### config.mk
export PLATFORM = ihp-sg13g2
export DESIGN_NAME = mfp_heartbeat_sampler_flat
export DESIGN_NICKNAME = d
export VERILOG_FILES = /design/src/rtl/mfp_heartbeat_sampler_if.sv /design/src/rtl/mfp_heartbeat_sampler.sv /design/src/flat_wrapper.sv
export SDC_FILE = /design/constraint.sdc
export NUM_CORES = 1
export LEC_CHECK = 0
export ABC_AREA = 1
export BUFFER_PORTS_ARGS = -buffer_cell sg13g2_buf_4
export CORE_MARGIN = 20
export CORE_UTILIZATION = 40
export DETAILED_ROUTE_END_ITERATION = 12
export GPL_TIMING_DRIVEN = 0
export PLACE_DENSITY = 0.61
export SLEW_MARGIN = 40
export SYNTH_ARGS = -nofsm -noshare
export SYNTH_HDL_FRONTEND = slang
export SYNTH_SLANG_ARGS = --single-unit
### constraint.sdc
create_clock -name HCLK -period 1.45 [get_ports HCLK]
set_input_delay 0.0725 -clock HCLK [delete_from_list [all_inputs] [get_ports HCLK]]
set_output_delay 0.0725 -clock HCLK [all_outputs]
set_load 0.03 [all_outputs]
### src/rtl/mfp_heartbeat_sampler_if.sv
// Software read port of the heartbeat sampler: head-of-FIFO word, ready flag and level ACK.
interface mfp_heartbeat_sampler_if;
    logic [31:0] IO_HEARTBEAT;
    logic        IO_READ_RDY;
    logic        IO_READ_ACK;

    modport master (output IO_HEARTBEAT, output IO_READ_RDY, input IO_READ_ACK);
    modport slave  (input IO_HEARTBEAT, input IO_READ_RDY, output IO_READ_ACK);
endinterface

### src/rtl/mfp_heartbeat_sampler.sv
// Pulse-sensor heartbeat sampler: debounced beat interval words queued for software readout.
// Optional BPM divider enabled by defining MFP_HEARTBEAT_BPM_EN.
module mfp_heartbeat_sampler #(
    parameter int unsigned CLK_FREQ_HZ   = 50000000,
    parameter int unsigned FIFO_AW       = 3,
    parameter int unsigned REFRACTORY_MS = 250,
    parameter int unsigned TIMEOUT_MS    = 3000
) (
    input  logic                           HCLK,
    input  logic                           HRESET,
    input  logic                           BEAT_IN,
    mfp_heartbeat_sampler_if.master        io,
    output logic [7:0]                     HB_BPM,
    output logic                           HB_OVERFLOW
);
    localparam int unsigned TICK_CYCLES = CLK_FREQ_HZ / 1000;
    localparam int unsigned PRESC_W     = (TICK_CYCLES > 1) ? $clog2(TICK_CYCLES) : 1;
    localparam logic [PRESC_W-1:0] PRESC_LAST = PRESC_W'(TICK_CYCLES - 1);
    localparam int unsigned DEPTH       = 1 << FIFO_AW;
    localparam logic [FIFO_AW:0] DEPTH_C = {1'b1, {FIFO_AW{1'b0}}};
    localparam logic [15:0] REFR_LOAD    = 16'(REFRACTORY_MS);
    localparam logic [15:0] TIMEOUT_WORD = 16'(TIMEOUT_MS);
    localparam logic [15:0] TIMEOUT_LAST = 16'(TIMEOUT_MS - 1);

    function automatic logic [31:0] pack_word(input logic [7:0]  seq,
                                              input logic        tmo,
                                              input logic        ovf,
                                              input logic        first,
                                              input logic [15:0] interval);
        pack_word = {seq, tmo, ovf, first, 5'b00000, interval};
    endfunction

    logic                 sync1_q, sync2_q, sync_prev_q;
    logic                 beat_edge_q, beat_edge_d;
    logic                 ack_q;
    logic [PRESC_W-1:0]   presc_q, presc_d;
    logic [15:0]          ms_cnt_q, ms_cnt_d;
    logic [15:0]          refr_q, refr_d;
    logic [7:0]           seq_q, seq_d;
    logic                 first_q, first_d;
    logic                 armed_q, armed_d;
    logic                 ovf_q, ovf_d;
    logic [FIFO_AW-1:0]   wr_ptr_q, wr_ptr_d, rd_ptr_q, rd_ptr_d;
    logic [FIFO_AW:0]     count_q, count_d;
    logic                 rdy_q, rdy_d;
    logic [31:0]          head_q, head_d;
    logic [31:0]          mem_q [DEPTH];

    logic                 tick_s, accept_s, timeout_s, push_s, pop_s, push_ok_s, ack_rise_s;
    logic [31:0]          push_word_s;

    // Next state: timebase, beat acceptance, timeout, word packing and FIFO bookkeeping.
    always_comb begin
        tick_s      = (presc_q == PRESC_LAST);
        beat_edge_d = sync2_q && !sync_prev_q;
        accept_s    = beat_edge_q && (refr_q == 16'd0);
        timeout_s   = armed_q && tick_s && (ms_cnt_q == TIMEOUT_LAST) && !accept_s;
        push_s      = accept_s || timeout_s;
        ack_rise_s  = io.IO_READ_ACK && !ack_q;
        pop_s       = ack_rise_s && (count_q != {(FIFO_AW+1){1'b0}});
        push_ok_s   = push_s && ((count_q != DEPTH_C) || pop_s);
        push_word_s = pack_word(seq_q, timeout_s, ovf_q, first_q,
                                accept_s ? ms_cnt_q : TIMEOUT_WORD);

        if (tick_s) presc_d = {PRESC_W{1'b0}};
        else        presc_d = presc_q + 1'b1;

        if (accept_s)                             ms_cnt_d = 16'd0;
        else if (tick_s && (ms_cnt_q != 16'hFFFF)) ms_cnt_d = ms_cnt_q + 16'd1;
        else                                      ms_cnt_d = ms_cnt_q;

        if (accept_s)                            refr_d = REFR_LOAD;
        else if (tick_s && (refr_q != 16'd0))    refr_d = refr_q - 16'd1;
        else                                     refr_d = refr_q;

        if (accept_s) begin
            seq_d   = seq_q + 8'd1;
            first_d = 1'b0;
            armed_d = 1'b1;
        end else begin
            seq_d   = seq_q;
            first_d = first_q;
            armed_d = timeout_s ? 1'b0 : armed_q;
        end

        // The flag rides on the next word that actually lands, then clears.
        if (push_ok_s)   ovf_d = 1'b0;
        else if (push_s) ovf_d = 1'b1;
        else             ovf_d = ovf_q;

        if (push_ok_s) wr_ptr_d = wr_ptr_q + 1'b1;
        else           wr_ptr_d = wr_ptr_q;
        if (pop_s)     rd_ptr_d = rd_ptr_q + 1'b1;
        else           rd_ptr_d = rd_ptr_q;

        case ({push_ok_s, pop_s})
            2'b10:   count_d = count_q + 1'b1;
            2'b01:   count_d = count_q - 1'b1;
            default: count_d = count_q;
        endcase

        rdy_d = (count_d != {(FIFO_AW+1){1'b0}});
        if (!rdy_d)                                       head_d = 32'h0000_0000;
        else if (push_ok_s && (wr_ptr_q == rd_ptr_d))     head_d = push_word_s;
        else                                              head_d = mem_q[rd_ptr_d];
    end

    // Control and status registers.
    always_ff @(posedge HCLK) begin
        if (HRESET) begin
            sync1_q     <= 1'b0;
            sync2_q     <= 1'b0;
            sync_prev_q <= 1'b0;
            beat_edge_q <= 1'b0;
            ack_q       <= 1'b0;
            presc_q     <= {PRESC_W{1'b0}};
            ms_cnt_q    <= 16'd0;
            refr_q      <= 16'd0;
            seq_q       <= 8'd0;
            first_q     <= 1'b1;
            armed_q     <= 1'b1;
            ovf_q       <= 1'b0;
            wr_ptr_q    <= {FIFO_AW{1'b0}};
            rd_ptr_q    <= {FIFO_AW{1'b0}};
            count_q     <= {(FIFO_AW+1){1'b0}};
            rdy_q       <= 1'b0;
            head_q      <= 32'h0000_0000;
        end else begin
            sync1_q     <= BEAT_IN;
            sync2_q     <= sync1_q;
            sync_prev_q <= sync2_q;
            beat_edge_q <= beat_edge_d;
            ack_q       <= io.IO_READ_ACK;
            presc_q     <= presc_d;
            ms_cnt_q    <= ms_cnt_d;
            refr_q      <= refr_d;
            seq_q       <= seq_d;
            first_q     <= first_d;
            armed_q     <= armed_d;
            ovf_q       <= ovf_d;
            wr_ptr_q    <= wr_ptr_d;
            rd_ptr_q    <= rd_ptr_d;
            count_q     <= count_d;
            rdy_q       <= rdy_d;
            head_q      <= head_d;
        end
    end

    // FIFO storage, cleared on reset so discarded words never resurface.
    always_ff @(posedge HCLK) begin
        if (HRESET) begin
            mem_q <= '{default: 32'h0000_0000};
        end else if (push_ok_s) begin
            mem_q[wr_ptr_q] <= push_word_s;
        end
    end

    assign io.IO_HEARTBEAT = head_q;
    assign io.IO_READ_RDY  = rdy_q;
    assign HB_OVERFLOW     = ovf_q;

`ifdef MFP_HEARTBEAT_BPM_EN
    logic        div_busy_q, div_busy_d;
    logic [4:0]  div_cnt_q, div_cnt_d;
    logic [15:0] div_quo_q, div_quo_d, div_dvs_q, div_dvs_d;
    logic [16:0] div_rem_q, div_rem_d, rem_sh_s;
    logic [7:0]  bpm_q, bpm_d;
    logic        div_start_s;

    // Restoring divider 60000/interval: 16 shift-subtract steps, then saturating write.
    always_comb begin
        div_start_s = accept_s && !first_q && (ms_cnt_q != 16'd0);
        rem_sh_s    = {div_rem_q[15:0], div_quo_q[15]};
        div_busy_d  = div_busy_q;
        div_cnt_d   = div_cnt_q;
        div_quo_d   = div_quo_q;
        div_dvs_d   = div_dvs_q;
        div_rem_d   = div_rem_q;
        bpm_d       = bpm_q;
        if (div_start_s) begin
            div_busy_d = 1'b1;
            div_cnt_d  = 5'd0;
            div_quo_d  = 16'd60000;
            div_dvs_d  = ms_cnt_q;
            div_rem_d  = 17'd0;
        end else if (timeout_s) begin
            div_busy_d = 1'b0;
            bpm_d      = 8'd0;
        end else if (div_busy_q) begin
            if (div_cnt_q == 5'd16) begin
                div_busy_d = 1'b0;
                bpm_d      = (div_quo_q > 16'd255) ? 8'hFF : div_quo_q[7:0];
            end else begin
                div_cnt_d = div_cnt_q + 5'd1;
                if (rem_sh_s >= {1'b0, div_dvs_q}) begin
                    div_rem_d = rem_sh_s - {1'b0, div_dvs_q};
                    div_quo_d = {div_quo_q[14:0], 1'b1};
                end else begin
                    div_rem_d = rem_sh_s;
                    div_quo_d = {div_quo_q[14:0], 1'b0};
                end
            end
        end else begin
            div_busy_d = 1'b0;
        end
    end

    // Divider and BPM registers.
    always_ff @(posedge HCLK) begin
        if (HRESET) begin
            div_busy_q <= 1'b0;
            div_cnt_q  <= 5'd0;
            div_quo_q  <= 16'd0;
            div_dvs_q  <= 16'd0;
            div_rem_q  <= 17'd0;
            bpm_q      <= 8'd0;
        end else begin
            div_busy_q <= div_busy_d;
            div_cnt_q  <= div_cnt_d;
            div_quo_q  <= div_quo_d;
            div_dvs_q  <= div_dvs_d;
            div_rem_q  <= div_rem_d;
            bpm_q      <= bpm_d;
        end
    end

    assign HB_BPM = bpm_q;
`else
    assign HB_BPM = 8'h00;
`endif

endmodule
### src/flat_wrapper.sv
// flat-port wrapper written by rule: the top's interface ports become plain ports
module mfp_heartbeat_sampler_flat 
#(
    parameter int unsigned CLK_FREQ_HZ   = 50000000,
    parameter int unsigned FIFO_AW       = 3,
    parameter int unsigned REFRACTORY_MS = 250,
    parameter int unsigned TIMEOUT_MS    = 3000
)
  (HCLK, HRESET, BEAT_IN, HB_BPM, HB_OVERFLOW, io_IO_HEARTBEAT, io_IO_READ_RDY, io_IO_READ_ACK);
  mfp_heartbeat_sampler_if io_i ();
  input  logic HCLK;
  input  logic HRESET;
  input  logic BEAT_IN;
  output logic [7:0] HB_BPM;
  output logic HB_OVERFLOW;
  output wire logic [$bits(io_i.IO_HEARTBEAT)-1:0] io_IO_HEARTBEAT;
  output wire logic [$bits(io_i.IO_READ_RDY)-1:0] io_IO_READ_RDY;
  input wire logic [$bits(io_i.IO_READ_ACK)-1:0] io_IO_READ_ACK;
  assign io_IO_HEARTBEAT = io_i.IO_HEARTBEAT;
  assign io_IO_READ_RDY = io_i.IO_READ_RDY;
  assign io_i.IO_READ_ACK = io_IO_READ_ACK;
  mfp_heartbeat_sampler #(.CLK_FREQ_HZ(CLK_FREQ_HZ), .FIFO_AW(FIFO_AW), .REFRACTORY_MS(REFRACTORY_MS), .TIMEOUT_MS(TIMEOUT_MS)) u_core (.HCLK(HCLK), .HRESET(HRESET), .BEAT_IN(BEAT_IN), .io(io_i), .HB_BPM(HB_BPM), .HB_OVERFLOW(HB_OVERFLOW));
endmodule
### ihp-sg13g2_excerpts/config.mk
# From ihp-sg13g2/config.mk (excerpt)
# The design's config.mk overrides what is set with ?=.
export DONT_USE_CELLS += \
sg13g2_lgcp_1 \
sg13g2_sighold \
sg13g2_slgcp_1 \
sg13g2_dfrbp_2
export IO_PLACER_V ?= Metal2
export IO_PLACER_H ?= Metal3
export CORE_MARGIN ?= 17.5
export PLACE_DENSITY ?= 0.65
export MIN_ROUTING_LAYER    ?= Metal2
export MAX_ROUTING_LAYER    ?= Metal5
### ihp-sg13g2_excerpts/tech.lef
# From ihp-sg13g2/lef/sg13g2_tech.lef (excerpt)
LAYER Metal1
  TYPE ROUTING ;
  DIRECTION HORIZONTAL ;
  PITCH 0.42 ;
  WIDTH 0.16 ;
END Metal1
LAYER Metal2
  TYPE ROUTING ;
  DIRECTION VERTICAL ;
  PITCH 0.48 ;
  WIDTH 0.20 ;
END Metal2
LAYER Metal3
  TYPE ROUTING ;
  DIRECTION HORIZONTAL ;
  PITCH 0.42 ;
  WIDTH 0.20 ;
END Metal3
LAYER Metal4
  TYPE ROUTING ;
  DIRECTION VERTICAL ;
  PITCH 0.48 ;
  WIDTH 0.20 ;
END Metal4
LAYER Metal5
  TYPE ROUTING ;
  DIRECTION HORIZONTAL ;
  PITCH 0.42 ;
  WIDTH 0.20 ;
END Metal5
# From ihp-sg13g2/lef/sg13g2_stdcell.lef (excerpt)
SITE CoreSite
  CLASS CORE ;
  SIZE 0.48 BY 3.78 ;
END CoreSite
### ihp-sg13g2_excerpts/setRC.tcl
# From ihp-sg13g2/setRC.tcl (excerpt)
# kohm/um and pF/um, for estimates until the routed wires are extracted.
set_layer_rc -layer Metal2 -resistance 2.53519E-03 -capacitance 1.69121E-04
set_layer_rc -layer Metal3 -resistance 1.54329E-03 -capacitance 1.82832E-04
set_layer_rc -layer Metal4 -resistance 6.31424E-04 -capacitance 1.66454E-04
set_layer_rc -layer Metal5 -resistance 6.84051E-04 -capacitance 8.57431E-05
set_wire_rc -signal -resistance 2.07259E-03 -capacitance 1.73072E-04
set_wire_rc -clock -resistance 2.48603E-03 -capacitance 1.44812E-04
### ihp-sg13g2_excerpts/cells.lib
/* Parts of the Liberty data used for synthesis and timing (excerpt, values as in the source).
   Cells: for some kinds of gate, the type with the most instances after synthesis of run 1. It also
   covers part of the worst setup path after layout of run 1. Some of that path's arcs have their
   delay table, with only the index points near the path's slews and loads. The other tables are
   samples, cut to their first index points. Everything else is left out. */
/* ihp-sg13g2/lib/sg13g2_stdcell_typ_1p20V_25C.lib */
library (sg13g2_stdcell_typ_1p20V_25C) {
  delay_model : table_lookup;
  capacitive_load_unit (1,pf);
  leakage_power_unit : "1pW";
  time_unit : "1ns";
  voltage_unit : "1V";
  nom_temperature : 25;
  nom_voltage : 1.2;
  operating_conditions (sg13g2_stdcell_typ_1p20V_25C) {
    process : 1;
    temperature : 25;
    voltage : 1.2;
  }
  power_lut_template (POWER_7x7ds1) {
    variable_1 : input_transition_time;
    variable_2 : total_output_net_capacitance;
  }
  lu_table_template (TIMING_DELAY_7x7ds1) {
    variable_1 : input_net_transition;
    variable_2 : total_output_net_capacitance;
  }
  power_lut_template (passive_POWER_7x1ds1) {
    variable_1 : input_transition_time;
  }
  cell (sg13g2_a21oi_1) {
    area : 9.072;
    cell_leakage_power : 114.477;
    pin (Y) {
      direction : "output";
      function : "!((A1*A2)+B1)";
      internal_power () {
        related_pin : "B1";
        rise_power (POWER_7x7ds1) {
          index_1 ("0.0186, 0.0966");
          index_2 ("0.001, 0.0234, 0.039");
          values ( \
            "0.00220478, 0.00264468, 0.0026041", \
            "0.00214634, 0.00240001, 0.00244723" \
          );
        }
      }
    }
    pin (A1) {
      direction : "input";
      capacitance : 0.00301392;
    }
    pin (A2) {
      direction : "input";
      capacitance : 0.00304949;
    }
    pin (B1) {
      direction : "input";
      capacitance : 0.00287829;
    }
  }
  cell (sg13g2_buf_16) {
    area : 45.36;
    pin (X) {
      direction : "output";
      function : "A";
      timing () {
        related_pin : "A";
        timing_sense : positive_unate;
        timing_type : combinational;
        cell_rise (TIMING_DELAY_7x7ds1) {
          index_1 ("0.0186, 0.0966");
          index_2 ("0.001, 0.3744");
          values ( \
            "0.0559696, 0.129942", \
            "0.09361, 0.168776" \
          );
        }
      }
    }
    pin (A) {
      direction : "input";
      capacitance : 0.0170499;
    }
  }
  cell (sg13g2_dfrbpq_1) {
    area : 48.9888;
    cell_leakage_power : 510.516;
    pin (Q) {
      direction : "output";
      function : "IQ";
    }
    pin (CLK) {
      direction : "input";
      capacitance : 0.00276968;
      internal_power () {
        rise_power (passive_POWER_7x1ds1) {
          index_1 ("0.0186, 0.0966, 0.174");
          values ( \
            "0.0110468, 0.0106605, 0.0106869" \
          );
        }
      }
    }
    pin (D) {
      direction : "input";
      capacitance : 0.00141962;
    }
    pin (RESET_B) {
      direction : "input";
      capacitance : 0.00508666;
    }
    ff (IQ,IQN) {
      clear : "RESET_B'";
      clocked_on : "CLK";
      next_state : "D";
    }
  }
  cell (sg13g2_dfrbpq_2) {
    area : 50.8032;
    pin (Q) {
      direction : "output";
      function : "IQ";
      timing () {
        related_pin : "CLK";
        timing_sense : non_unate;
        timing_type : rising_edge;
        cell_rise (TIMING_DELAY_7x7ds1) {
          index_1 ("0.0186, 0.0966, 0.174");
          index_2 ("0.001, 0.0468");
          values ( \
            "0.167479, 0.239245", \
            "0.205028, 0.276785", \
            "0.230715, 0.302456" \
          );
        }
      }
    }
    pin (CLK) {
      direction : "input";
      capacitance : 0.00277906;
    }
    pin (D) {
      direction : "input";
      capacitance : 0.00142328;
    }
    pin (RESET_B) {
      direction : "input";
      capacitance : 0.00513072;
    }
    ff (IQ,IQN) {
      clear : "RESET_B'";
      clocked_on : "CLK";
      next_state : "D";
    }
  }
  cell (sg13g2_inv_1) {
    area : 5.4432;
    cell_leakage_power : 63.0032;
    pin (Y) {
      direction : "output";
      function : "!(A)";
    }
    pin (A) {
      direction : "input";
      capacitance : 0.00286745;
    }
  }
  cell (sg13g2_inv_2) {
    area : 7.2576;
    pin (Y) {
      direction : "output";
      function : "!(A)";
      timing () {
        related_pin : "A";
        timing_sense : negative_unate;
        timing_type : combinational;
        cell_rise (TIMING_DELAY_7x7ds1) {
          index_1 ("0.0186, 0.0966, 0.174");
          index_2 ("0.001, 0.0468, 0.078");
          values ( \
            "0.0178818, 0.0843021, 0.127549", \
            "0.0336635, 0.126716, 0.171697", \
            "0.0413265, 0.160105, 0.210484" \
          );
        }
      }
    }
    pin (A) {
      direction : "input";
      capacitance : 0.00567488;
    }
  }
  cell (sg13g2_nand2_1) {
    area : 7.2576;
    cell_leakage_power : 81.2456;
    pin (Y) {
      direction : "output";
      function : "!(A*B)";
    }
    pin (A) {
      direction : "input";
      capacitance : 0.00288593;
    }
    pin (B) {
      direction : "input";
      capacitance : 0.00297812;
    }
  }
  cell (sg13g2_nand3_1) {
    area : 9.072;
    pin (Y) {
      direction : "output";
      function : "!(A*B*C)";
      timing () {
        related_pin : "A";
        timing_sense : negative_unate;
        timing_type : combinational;
        cell_fall (TIMING_DELAY_7x7ds1) {
          index_1 ("0.0186, 0.0966, 0.174");
          index_2 ("0.001, 0.0234");
          values ( \
            "0.0439296, 0.180243", \
            "0.0694206, 0.217081", \
            "0.0856332, 0.252329" \
          );
        }
      }
    }
    pin (A) {
      direction : "input";
      capacitance : 0.00287977;
    }
    pin (B) {
      direction : "input";
      capacitance : 0.00300949;
    }
    pin (C) {
      direction : "input";
      capacitance : 0.00297917;
    }
  }
  cell (sg13g2_nor2b_2) {
    area : 12.7008;
    pin (Y) {
      direction : "output";
      function : "!(A+!B_N)";
      timing () {
        related_pin : "A";
        timing_sense : negative_unate;
        timing_type : combinational;
        cell_rise (TIMING_DELAY_7x7ds1) {
          index_1 ("0.0186, 0.0966, 0.174");
          index_2 ("0.001, 0.0468");
          values ( \
            "0.0307219, 0.166918", \
            "0.0513053, 0.202243", \
            "0.0617032, 0.235822" \
          );
        }
      }
    }
    pin (A) {
      direction : "input";
      capacitance : 0.00567165;
    }
    pin (B_N) {
      direction : "input";
      capacitance : 0.00268047;
    }
  }
  cell (sg13g2_o21ai_1) {
    area : 9.072;
    cell_leakage_power : 126.64;
    pin (Y) {
      direction : "output";
      function : "!((A1+A2)*B1)";
      timing () {
        related_pin : "A1";
        timing_sense : negative_unate;
        timing_type : combinational;
        cell_fall (TIMING_DELAY_7x7ds1) {
          index_1 ("0.0186, 0.0966");
          index_2 ("0.001, 0.0234");
          values ( \
            "0.0463427, 0.141384", \
            "0.0732122, 0.176555" \
          );
        }
      }
    }
    pin (A1) {
      direction : "input";
      capacitance : 0.00337155;
    }
    pin (A2) {
      direction : "input";
      capacitance : 0.0033406;
    }
    pin (B1) {
      direction : "input";
      capacitance : 0.00320963;
    }
  }
}
* Cells and area after synthesis of run 1, for the excerpt's cell types
** Instances and area
- a21oi_1 :: number 351, total area 3184.3 um2
- dfrbpq_1 :: number 318, total area 15578.4 um2
- o21ai_1 :: number 284, total area 2576.4 um2
- inv_1 :: number 241, total area 1311.8 um2
- nand2_1 :: number 190, total area 1378.9 um2
- nand3_1 :: number 76, total area 689.5 um2
- inv_2 :: number 7, total area 50.8 um2
- nor2b_2 :: number 4, total area 50.8 um2
- buf_16 :: number 2, total area 90.7 um2
- other types (25) :: number 498, total area 4585.0 um2
- all cells :: number 1971, total area 29496.7 um2

* Cell delays on the worst setup path of the routed design of run 1
With extracted wires. A load is pins plus wire; the timer also models wire resistance, so a delay can differ from the table's value at that load.
** Launch
- Kind :: reg-to-reg
- Clock arrival at the launching flip-flop :: 0.3109 ns
** Arcs
- dfrbpq_2 :: arc CLK -> Q, transitions rise -> rise, input wire delay 0.0000 ns, input transition 0.0251 ns, fanout 2, load capacitance 0.0115 pF, cell delay 0.1870 ns
- nand2_2 :: arc B -> Y, transitions rise -> fall, input wire delay 0.0001 ns, input transition 0.0372 ns, fanout 2, load capacitance 0.0127 pF, cell delay 0.0654 ns
- nor2b_2 :: arc A -> Y, transitions fall -> rise, input wire delay 0.0002 ns, input transition 0.0503 ns, fanout 4, load capacitance 0.0209 pF, cell delay 0.1008 ns
- buf_1 :: arc A -> X, transitions rise -> rise, input wire delay 0.0004 ns, input transition 0.1041 ns, fanout 1, load capacitance 0.0076 pF, cell delay 0.1046 ns
- nand2_2 :: arc A -> Y, transitions rise -> fall, input wire delay 0.0001 ns, input transition 0.0423 ns, fanout 2, load capacitance 0.0206 pF, cell delay 0.0796 ns
- inv_2 :: arc A -> Y, transitions fall -> rise, input wire delay 0.0004 ns, input transition 0.0753 ns, fanout 2, load capacitance 0.0106 pF, cell delay 0.0472 ns
- nand3_1 :: arc A -> Y, transitions rise -> fall, input wire delay 0.0001 ns, input transition 0.0376 ns, fanout 1, load capacitance 0.0043 pF, cell delay 0.0704 ns
- buf_4 :: arc A -> X, transitions fall -> fall, input wire delay 0.0000 ns, input transition 0.0631 ns, fanout 2, load capacitance 0.0185 pF, cell delay 0.0959 ns
- o21ai_1 :: arc A2 -> Y, transitions fall -> rise, input wire delay 0.0005 ns, input transition 0.0296 ns, fanout 2, load capacitance 0.0188 pF, cell delay 0.1883 ns
- buf_1 :: arc A -> X, transitions rise -> rise, input wire delay 0.0003 ns, input transition 0.2123 ns, fanout 1, load capacitance 0.0080 pF, cell delay 0.1322 ns
- nand2_2 :: arc B -> Y, transitions rise -> fall, input wire delay 0.0001 ns, input transition 0.0472 ns, fanout 2, load capacitance 0.0108 pF, cell delay 0.0646 ns
- buf_1 :: arc A -> X, transitions fall -> fall, input wire delay 0.0001 ns, input transition 0.0531 ns, fanout 1, load capacitance 0.0062 pF, cell delay 0.0802 ns
- nor2_2 :: arc A -> Y, transitions fall -> rise, input wire delay 0.0000 ns, input transition 0.0295 ns, fanout 2, load capacitance 0.0175 pF, cell delay 0.0925 ns
- buf_8 :: arc A -> X, transitions rise -> rise, input wire delay 0.0002 ns, input transition 0.1086 ns, fanout 1, load capacitance 0.0235 pF, cell delay 0.1063 ns
- nand2_2 :: arc A -> Y, transitions rise -> fall, input wire delay 0.0007 ns, input transition 0.0288 ns, fanout 2, load capacitance 0.0109 pF, cell delay 0.0528 ns
- nor2_2 :: arc B -> Y, transitions fall -> rise, input wire delay 0.0001 ns, input transition 0.0659 ns, fanout 1, load capacitance 0.0096 pF, cell delay 0.0726 ns
- buf_8 :: arc A -> X, transitions rise -> rise, input wire delay 0.0000 ns, input transition 0.0667 ns, fanout 2, load capacitance 0.0300 pF, cell delay 0.0905 ns
- buf_16 :: arc A -> X, transitions rise -> rise, input wire delay 0.0006 ns, input transition 0.0297 ns, fanout 4, load capacitance 0.1046 pF, cell delay 0.0810 ns
- buf_16 :: arc A -> X, transitions rise -> rise, input wire delay 0.0023 ns, input transition 0.0390 ns, fanout 2, load capacitance 0.0320 pF, cell delay 0.0719 ns
- buf_16 :: arc A -> X, transitions rise -> rise, input wire delay 0.0004 ns, input transition 0.0226 ns, fanout 5, load capacitance 0.0528 pF, cell delay 0.0679 ns
- o21ai_1 :: arc A1 -> Y, transitions rise -> fall, input wire delay 0.0010 ns, input transition 0.0265 ns, fanout 1, load capacitance 0.0047 pF, cell delay 0.0649 ns
- a21oi_1 :: arc B1 -> Y, transitions fall -> rise, input wire delay 0.0000 ns, input transition 0.0759 ns, fanout 1, load capacitance 0.0030 pF, cell delay 0.0764 ns
** End of the path
- Data arrival time :: 2.3116 ns
- Data required time :: 1.6444 ns
- Setup slack :: -0.6672 ns

==> results of run 1 <==
[per-layer routing]
layer   vias up  part of all wire  track usage
Metal5        -            0.0034            0
Metal1     7993                 -            -
Metal3      939              0.42       0.1724
Metal4       30             0.091     0.008650
Metal2     7749              0.49       0.2746
[power groups by stage]
stage          Combinational [mW]  Sequential [mW]  Clock, mW
2_1_floorplan                1.06             12.1          0
3_3_place_gp                 1.53             12.1          0
3_5_place_dp                 1.71             12.1          0
4_1_cts                      2.53             12.0       7.09
5_1_grt                      2.83             12.0       7.43
6_report                     2.68             12.0       7.09
[layout make-up]
cell class	instances	area, µm²
plain buffers	148	2440
clock buffers	49	2027
clock inverters	1	7.258
fillers	3669	29690
inverters	251	1499
multi-input cells	1240	11950
flip-flops and latches	318	15610
tie cells	331	2402
repair buffers	428	7163
[final timing paths]
check	startpoint	endpoint	slack, ps	cells after the start
max	u_core.presc_q[1]$_SDFF_PP0_	u_core.mem_q[2]$_SDFFE_PP0P_	-670	21
min	HRESET	u_core.presc_q[14]$_SDFF_PP0_	100	4
max reg2reg	u_core.presc_q[1]$_SDFF_PP0_	u_core.mem_q[2]$_SDFFE_PP0P_	-670	21
min reg2reg	u_core.sync_prev_q$_SDFF_PP0_	u_core.beat_edge_q$_SDFF_PP0_	230	1
[metrics by stage]
stage,instance area (µm²),worst slack (ps),TNS (ps)
after floorplan,31890,-108.9,-2415
after global placement,32340,-734.5,-129460
after detailed placement,33330,-1333,-187650
after CTS,41050,-521.7,-88580
after global routing,43100,-787.3,-165660
final,43100,-667.2,-133520
[flip-flops by register name, indices dropped and copies added (netlist names)]
name                    flops
u_core.refr_q              16
u_core.ms_cnt_q            16
u_core.sync_prev_q          1
u_core.rd_ptr_q             3
u_core.seq_q                8
u_core.armed_q              1
u_core.HB_OVERFLOW          1
u_core.sync2_q              1
u_core.count_q              4
u_core.ack_q                1
u_core.io.IO_HEARTBEAT     27
u_core.beat_edge_q          1
u_core.first_q              1
u_core.io.IO_READ_RDY       1
u_core.presc_q             16
u_core.sync1_q              1
u_core.mem_q              216
u_core.wr_ptr_q             3
[critical path, stage by stage, from the launching register on]
cell and delay (ps):
dfrbpq_2 190, nand2_2 70, nor2b_2 100, buf_1 100
nand2_2 80, inv_2 50, nand3_1 70, buf_4 100
o21ai_1 190, buf_1 130, nand2_2 60, buf_1 80
nor2_2 90, buf_8 110, nand2_2 50, nor2_2 70
buf_8 90, buf_16 80, buf_16 70, buf_16 70
o21ai_1 60, a21oi_1 80
[placed cells by master (no fill, tap or decap), drive strengths merged, types with 3 or more instances in the layout]
master    n
tiehi   318
inv     252
o21ai   284
nor2    167
nand4     8
nand2   205
nand2b   38
xnor2     7
buf     623
a21oi   351
dfrbpq  318
nand3    76
nor2b    15
nor3     73
nor4      3
tielo    13
[logic make-up (layout without fill, tap and decap cells)]
group,Yosys count,in the layout
compound gates,638,638
xor+xnor,9,9
buf+inv,411,877
flops,318,318
other cells,2,331
simple gates,593,593
[timing repair]
action,4_1_cts,5_1_grt
setup endpoints to repair,293,303
setup buffers,233,108
gates cloned,0,0
pin swaps,106,78
hold buffers,2,0
endpoints found under the hold margin,2,0
resized for setup,537,237
==> impl_metrics.json, run 1 <==
{
  "status": "complete, but fails checks",
  "failed_checks": "negative setup slack",
  "synth_mux_area_frac": 0,
  "drv_fanout": 0,
  "grt_pass1_vias": 15890,
  "drc": 0,
  "net-switching-power_mw": 4.122,
  "hp-class": "input port to flip-flop",
  "final_max_slew_viol_count": 0,
  "dp_hpwl_um": 62030,
  "p_clk_frac": 0.325,
  "synth_comb_area_leader": "compound AO/OA/AOI/OAI gates",
  "ys_ff_latch": 318,
  "nets": 2771,
  "rsz0062_at_grt": "yes",
  "clock_latency_ps": 320,
  "cts_tree": "built",
  "rows": 71,
  "io_buffers": 31,
  "yosysMostFrequentCell": "a21oi_1",
  "cp_max_fo": 5,
  "crit_path_end_kind": "flip-flop",
  "switching_share": 0.1892,
  "synth_area_um2": 29500,
  "netlist_instances": 1971,
  "post-route-util": 0.5921,
  "placed_cells": 2467,
  "routed-via-count": 16711,
  "synth_flop_cell": "dfrbpq_1",
  "fin_crit_ps": 2117,
  "yosysSeqAreaShare": 0.5281,
  "die_w_um": 311.6,
  "synthSimpleGateAreaFrac": 0.1709,
  "path_class": "flip-flop to flip-flop",
  "dieArea_um2": 97070,
  "synth-compound-area-share": 0.1965,
  "setup_ws_ps": -667.2,
  "start_util": 0.4053,
  "clockBufferDepth": 3,
  "clock-skew-final_ps": 13.11,
  "gp_congestion": 0.4927,
  "grt_antenna_before_repair": 0,
  "p_int_mw": 17.66,
  "arrival_ps": 2310,
  "worstSetupStartpointType": "flip-flop",
  "worst_pin_slew_ps": 369.5,
  "grt_max_degree": 9,
  "clk_pin_slew_ps": 30,
  "power_mw": 21.79,
  "grt_pass1_wl_um": 122400,
  "power_density_nw_per_um2": 505.5,
  "power_frac_comb": 0.123,
  "leakage_nw": 2222,
  "drt_iter0_drc": 1465,
  "vdd_ir_drop_max_v": 0.01272,
  "gr-usage-all-layers": 0.1111,
  "ys_top_cells_by_area": "dfrbpq_1 53%, a21oi_1 11%, o21ai_1 8.7%",
  "relSlewSlack": 0.8526,
  "synth_area_per_cell_um2": 14.97,
  "fmax_mhz": 472.3,
  "layout-drive-gt1-share": 0.2357,
  "yosysTopAreaCellShare": 0.5281,
  "synthDistinctLibCells": 34,
  "die_y_um": 311.6,
  "core_um2": 72780,
  "viasPerCell": 6.042,
  "hold_violations": 0,
  "synth_area_leader_cell": "dfrbpq_1",
  "cts_htree_levels": 3,
  "areaGrowthSynthToFinish_pct": 46.11,
  "cts_sinks": 318,
  "gr-total-overflow": 0,
  "synth_xor_area_frac": 0.004429,
  "pwr-share-seq": 0.552,
  "synth_common_cells": "351 x a21oi_1, 318 x dfrbpq_1, 284 x o21ai_1, 241 x inv_1, 190 x nand2_1",
  "wl_um": 87510,
  "wire_per_inst_um": 31.64,
  "ant_nets": 0,
  "fin_hold_ws_ps": 104.4,
  "fin_cells": 2766,
  "max_cap_violations": 0,
  "dr_wl_metal3_um": 36630,
  "wl_metal4_um": 8002,
  "post-route-period-util": 1.460,
  "setup_viol": 291,
  "io_pins": 46,
  "nWellTaps": 0,
  "antennaDiodeCount": 0,
  "wl_metal2_um": 42580,
  "numCtsBuffers": 49,
  "dr.pass1.iters": 4,
  "cp.required_ps": 1640,
  "root_buffer": "buf_8",
  "yosys_warnings": 1
}
Power figures use the tool's default switching activity.
==> inputs of run 2 (changes only) <==
Settings changed: ABC_CLOCK_PERIOD_IN_PS set to 1450, CORE_MARGIN 20 to not set.
==> run 2 against run 1 <==
Effect of this change: the run still ends with negative setup slack unresolved; clock power barely moved; routed wire length fell by 2.2%; die area fell by 3.2%; via count fell by 0.87%; combinational power rose by 5%; final cell count fell by 0.40%; largest cell class unchanged; highest routed layer unchanged.
==> impl_metrics.json, run 2 (same netlist as run 1, synthesis figures left out) <==
{
  "dieArea_um2": 93980,
  "setup.worst_path.start": "u_core.ms_cnt_q[1]$_SDFFE_PP0P_",
  "ff2ff_path_depth": 18,
  "final_max_slew_viol_count": 0,
  "path_class": "flip-flop to flip-flop",
  "fin_crit_ps": 2042,
  "worstSetupStartpointType": "flip-flop",
  "antennaDiodeCount": 0,
  "r2r_slack_ps": -590,
  "areaGrowthSynthToFinish_pct": 45.24,
  "grt_antenna_before_repair": 0,
  "rsz0062_at_grt": "yes",
  "drv_fanout": 0,
  "wl_metal2_um": 41410,
  "cts_sinks": 318,
  "design_area_um2": 42840,
  "numCtsBuffers": 49,
  "post-route-period-util": 1.409,
  "regMostFlops": "u_core.mem_q",
  "die_w_um": 306.6,
  "vdd_ir_drop_max_v": 0.01966,
  "crit_end": "u_core.io.IO_HEARTBEAT[0]$_SDFF_PP0_",
  "hp-class": "input port to flip-flop",
  "layout-drive-gt1-share": 0.2276,
  "gr-usage-all-layers": 0.1128,
  "clock_latency_ps": 320,
  "crit_buf_inv": 5,
  "cp.required_ps": 1630,
  "cp_max_fo": 7,
  "io_pins": 46,
  "mostFrequentLayoutCells": "318 x tiehi, 308 x dfrbpq_1, 284 x o21ai_1",
  "wl_um": 85550,
  "r2r-end": "u_core.io.IO_HEARTBEAT[0]$_SDFF_PP0_",
  "cts_htree_levels": 3,
  "nWellTaps": 0,
  "rows": 71,
  "slowest_stage": "dfrbpq_1",
  "dp_slack_ps": -1330,
  "gr-total-overflow": 0,
  "slowest_delay_ps": 210,
  "critical_path.cell_chain": "nand2_2, nor2_2, nand2_1, nor3_2, nand2_2, nand2_2, nand3_1, buf_1, nor2b_1, nand3_1, nand3_1, nand2_2, nor3_2, buf_8, buf_16, buf_4, buf_16, nor3_2",
  "dp_hpwl_um": 61660,
  "power_mw": 21.91,
  "setup_viol": 292,
  "setup_ws_ps": -592.5,
  "switching_share": 0.1894,
  "grt_pass1_vias": 15648,
  "drc": 0,
  "failed_checks": "negative setup slack",
  "core_um2": 72780,
  "cp_num_cells": 18,
  "fmax_mhz": 489.6,
  "leakage_nw": 2237,
  "power_density_nw_per_um2": 511.5,
  "drt_iter0_drc": 1403,
  "routed-via-count": 16565,
  "gp_congestion": 0.4717,
  "max_cap_violations": 0,
  "ant_nets": 0,
  "net-switching-power_mw": 4.149,
  "clock-skew-final_ps": 13.50,
  "fin_hold_ws_ps": 103.3,
  "dr_wl_metal3_um": 36100,
  "start_util": 0.4053,
  "arrival_ps": 2220,
  "mostFrequentLayoutCell": "tiehi",
  "pwr-share-seq": 0.549,
  "wire_per_inst_um": 31.05,
  "cp_common_cell": "nand2_2",
  "fill_cells": 3710,
  "worst_pin_slew_ps": 354.4,
  "dr.pass1.iters": 5,
  "root_buffer": "buf_8",
  "p_int_mw": 17.76,
  "crit_path_end_kind": "flip-flop",
  "nets": 2760,
  "status": "complete, but fails checks",
  "largest_reg_flops": 216,
  "die_y_um": 306.6,
  "r2r-start": "u_core.ms_cnt_q[1]$_SDFFE_PP0P_",
  "clk_pin_slew_ps": 30,
  "grt_max_degree": 9,
  "wl_metal4_um": 7824,
  "grt_pass1_wl_um": 120000,
  "viasPerCell": 6.013,
  "power_frac_comb": 0.128,
  "crit_family": "simple AND/OR/NAND/NOR gates",
  "relSlewSlack": 0.8587,
  "placed_cell_area_um2": 33330,
  "cts_tree": "built",
  "hold_violations": 0,
  "placed_cells": 2467,
  "p_clk_frac": 0.323,
  "fin_cells": 2755,
  "io_buffers": 31,
  "clockBufferDepth": 3
}
[run 2: layer usage]
layer   share of wire  track usage
Metal4          0.091     0.005649
Metal2           0.48       0.2794
Metal5         0.0024            0
Metal3           0.42       0.1764
[run 2: area by class of cell]
class	instances	area (µm²)	area share
multi-input cells	1240	11940	0.2788
repair buffers	411	6817	0.1591
clock inverters	1	7.258	0.0001694
flip-flops and latches	318	15600	0.3641
inverters	251	1519	0.03545
tie cells	331	2402	0.05607
plain buffers	154	2529	0.05904
clock buffers	49	2027	0.04731
[run 2: through the flow]
step / util / setup TNS, ps
after floorplan: - / -2415
final: 0.5886 / -116750
after CTS: 0.5464 / -87510
after global placement: 0.4443 / -127950
after detailed placement: 0.4579 / -185490
after global routing: 0.5886 / -157830
[run 2: tightest hold or removal path: cells and delay by family]
family                 cells  cell delay, ps
AO/OA/AOI/OAI              1              50
AND/OR/NAND/NOR            2             130
buffers and inverters      1             150
[run 2: how the worst min path moves through the flow]
stage,cells after the start,end,slack (ps),startpoint
2_1_floorplan,1,u_core.sync1_q$_SDFF_PP0_,160,BEAT_IN
3_3_place_gp,1,u_core.beat_edge_q$_SDFF_PP0_,230,u_core.sync_prev_q$_SDFF_PP0_
3_5_place_dp,2,u_core.sync1_q$_SDFF_PP0_,230,BEAT_IN
4_1_cts,4,u_core.presc_q[14]$_SDFF_PP0_,50,HRESET
5_1_grt,4,u_core.presc_q[14]$_SDFF_PP0_,70,HRESET
6_report,4,u_core.presc_q[14]$_SDFF_PP0_,100,HRESET
[run 2: power by group through the flow]
stage	clock network [mW]	logic, mW	registers (mW)
final	7.08	2.81	12.0
after detailed placement	0	1.71	12.1
after global placement	0	1.54	12.1
after CTS	7.07	2.54	12.0
after global routing	7.38	2.98	12.0
after floorplan	0	1.06	12.1
[run 2: what timing repair did]
item | CTS | global route
pin swaps | 83 | 94
endpoints found under the setup margin | 292 | 305
hold buffers | 2 | 0
gates resized for setup | 434 | 292
gates cloned | 0 | 0
setup buffers | 152 | 110
endpoints found under the hold margin | 2 | 0
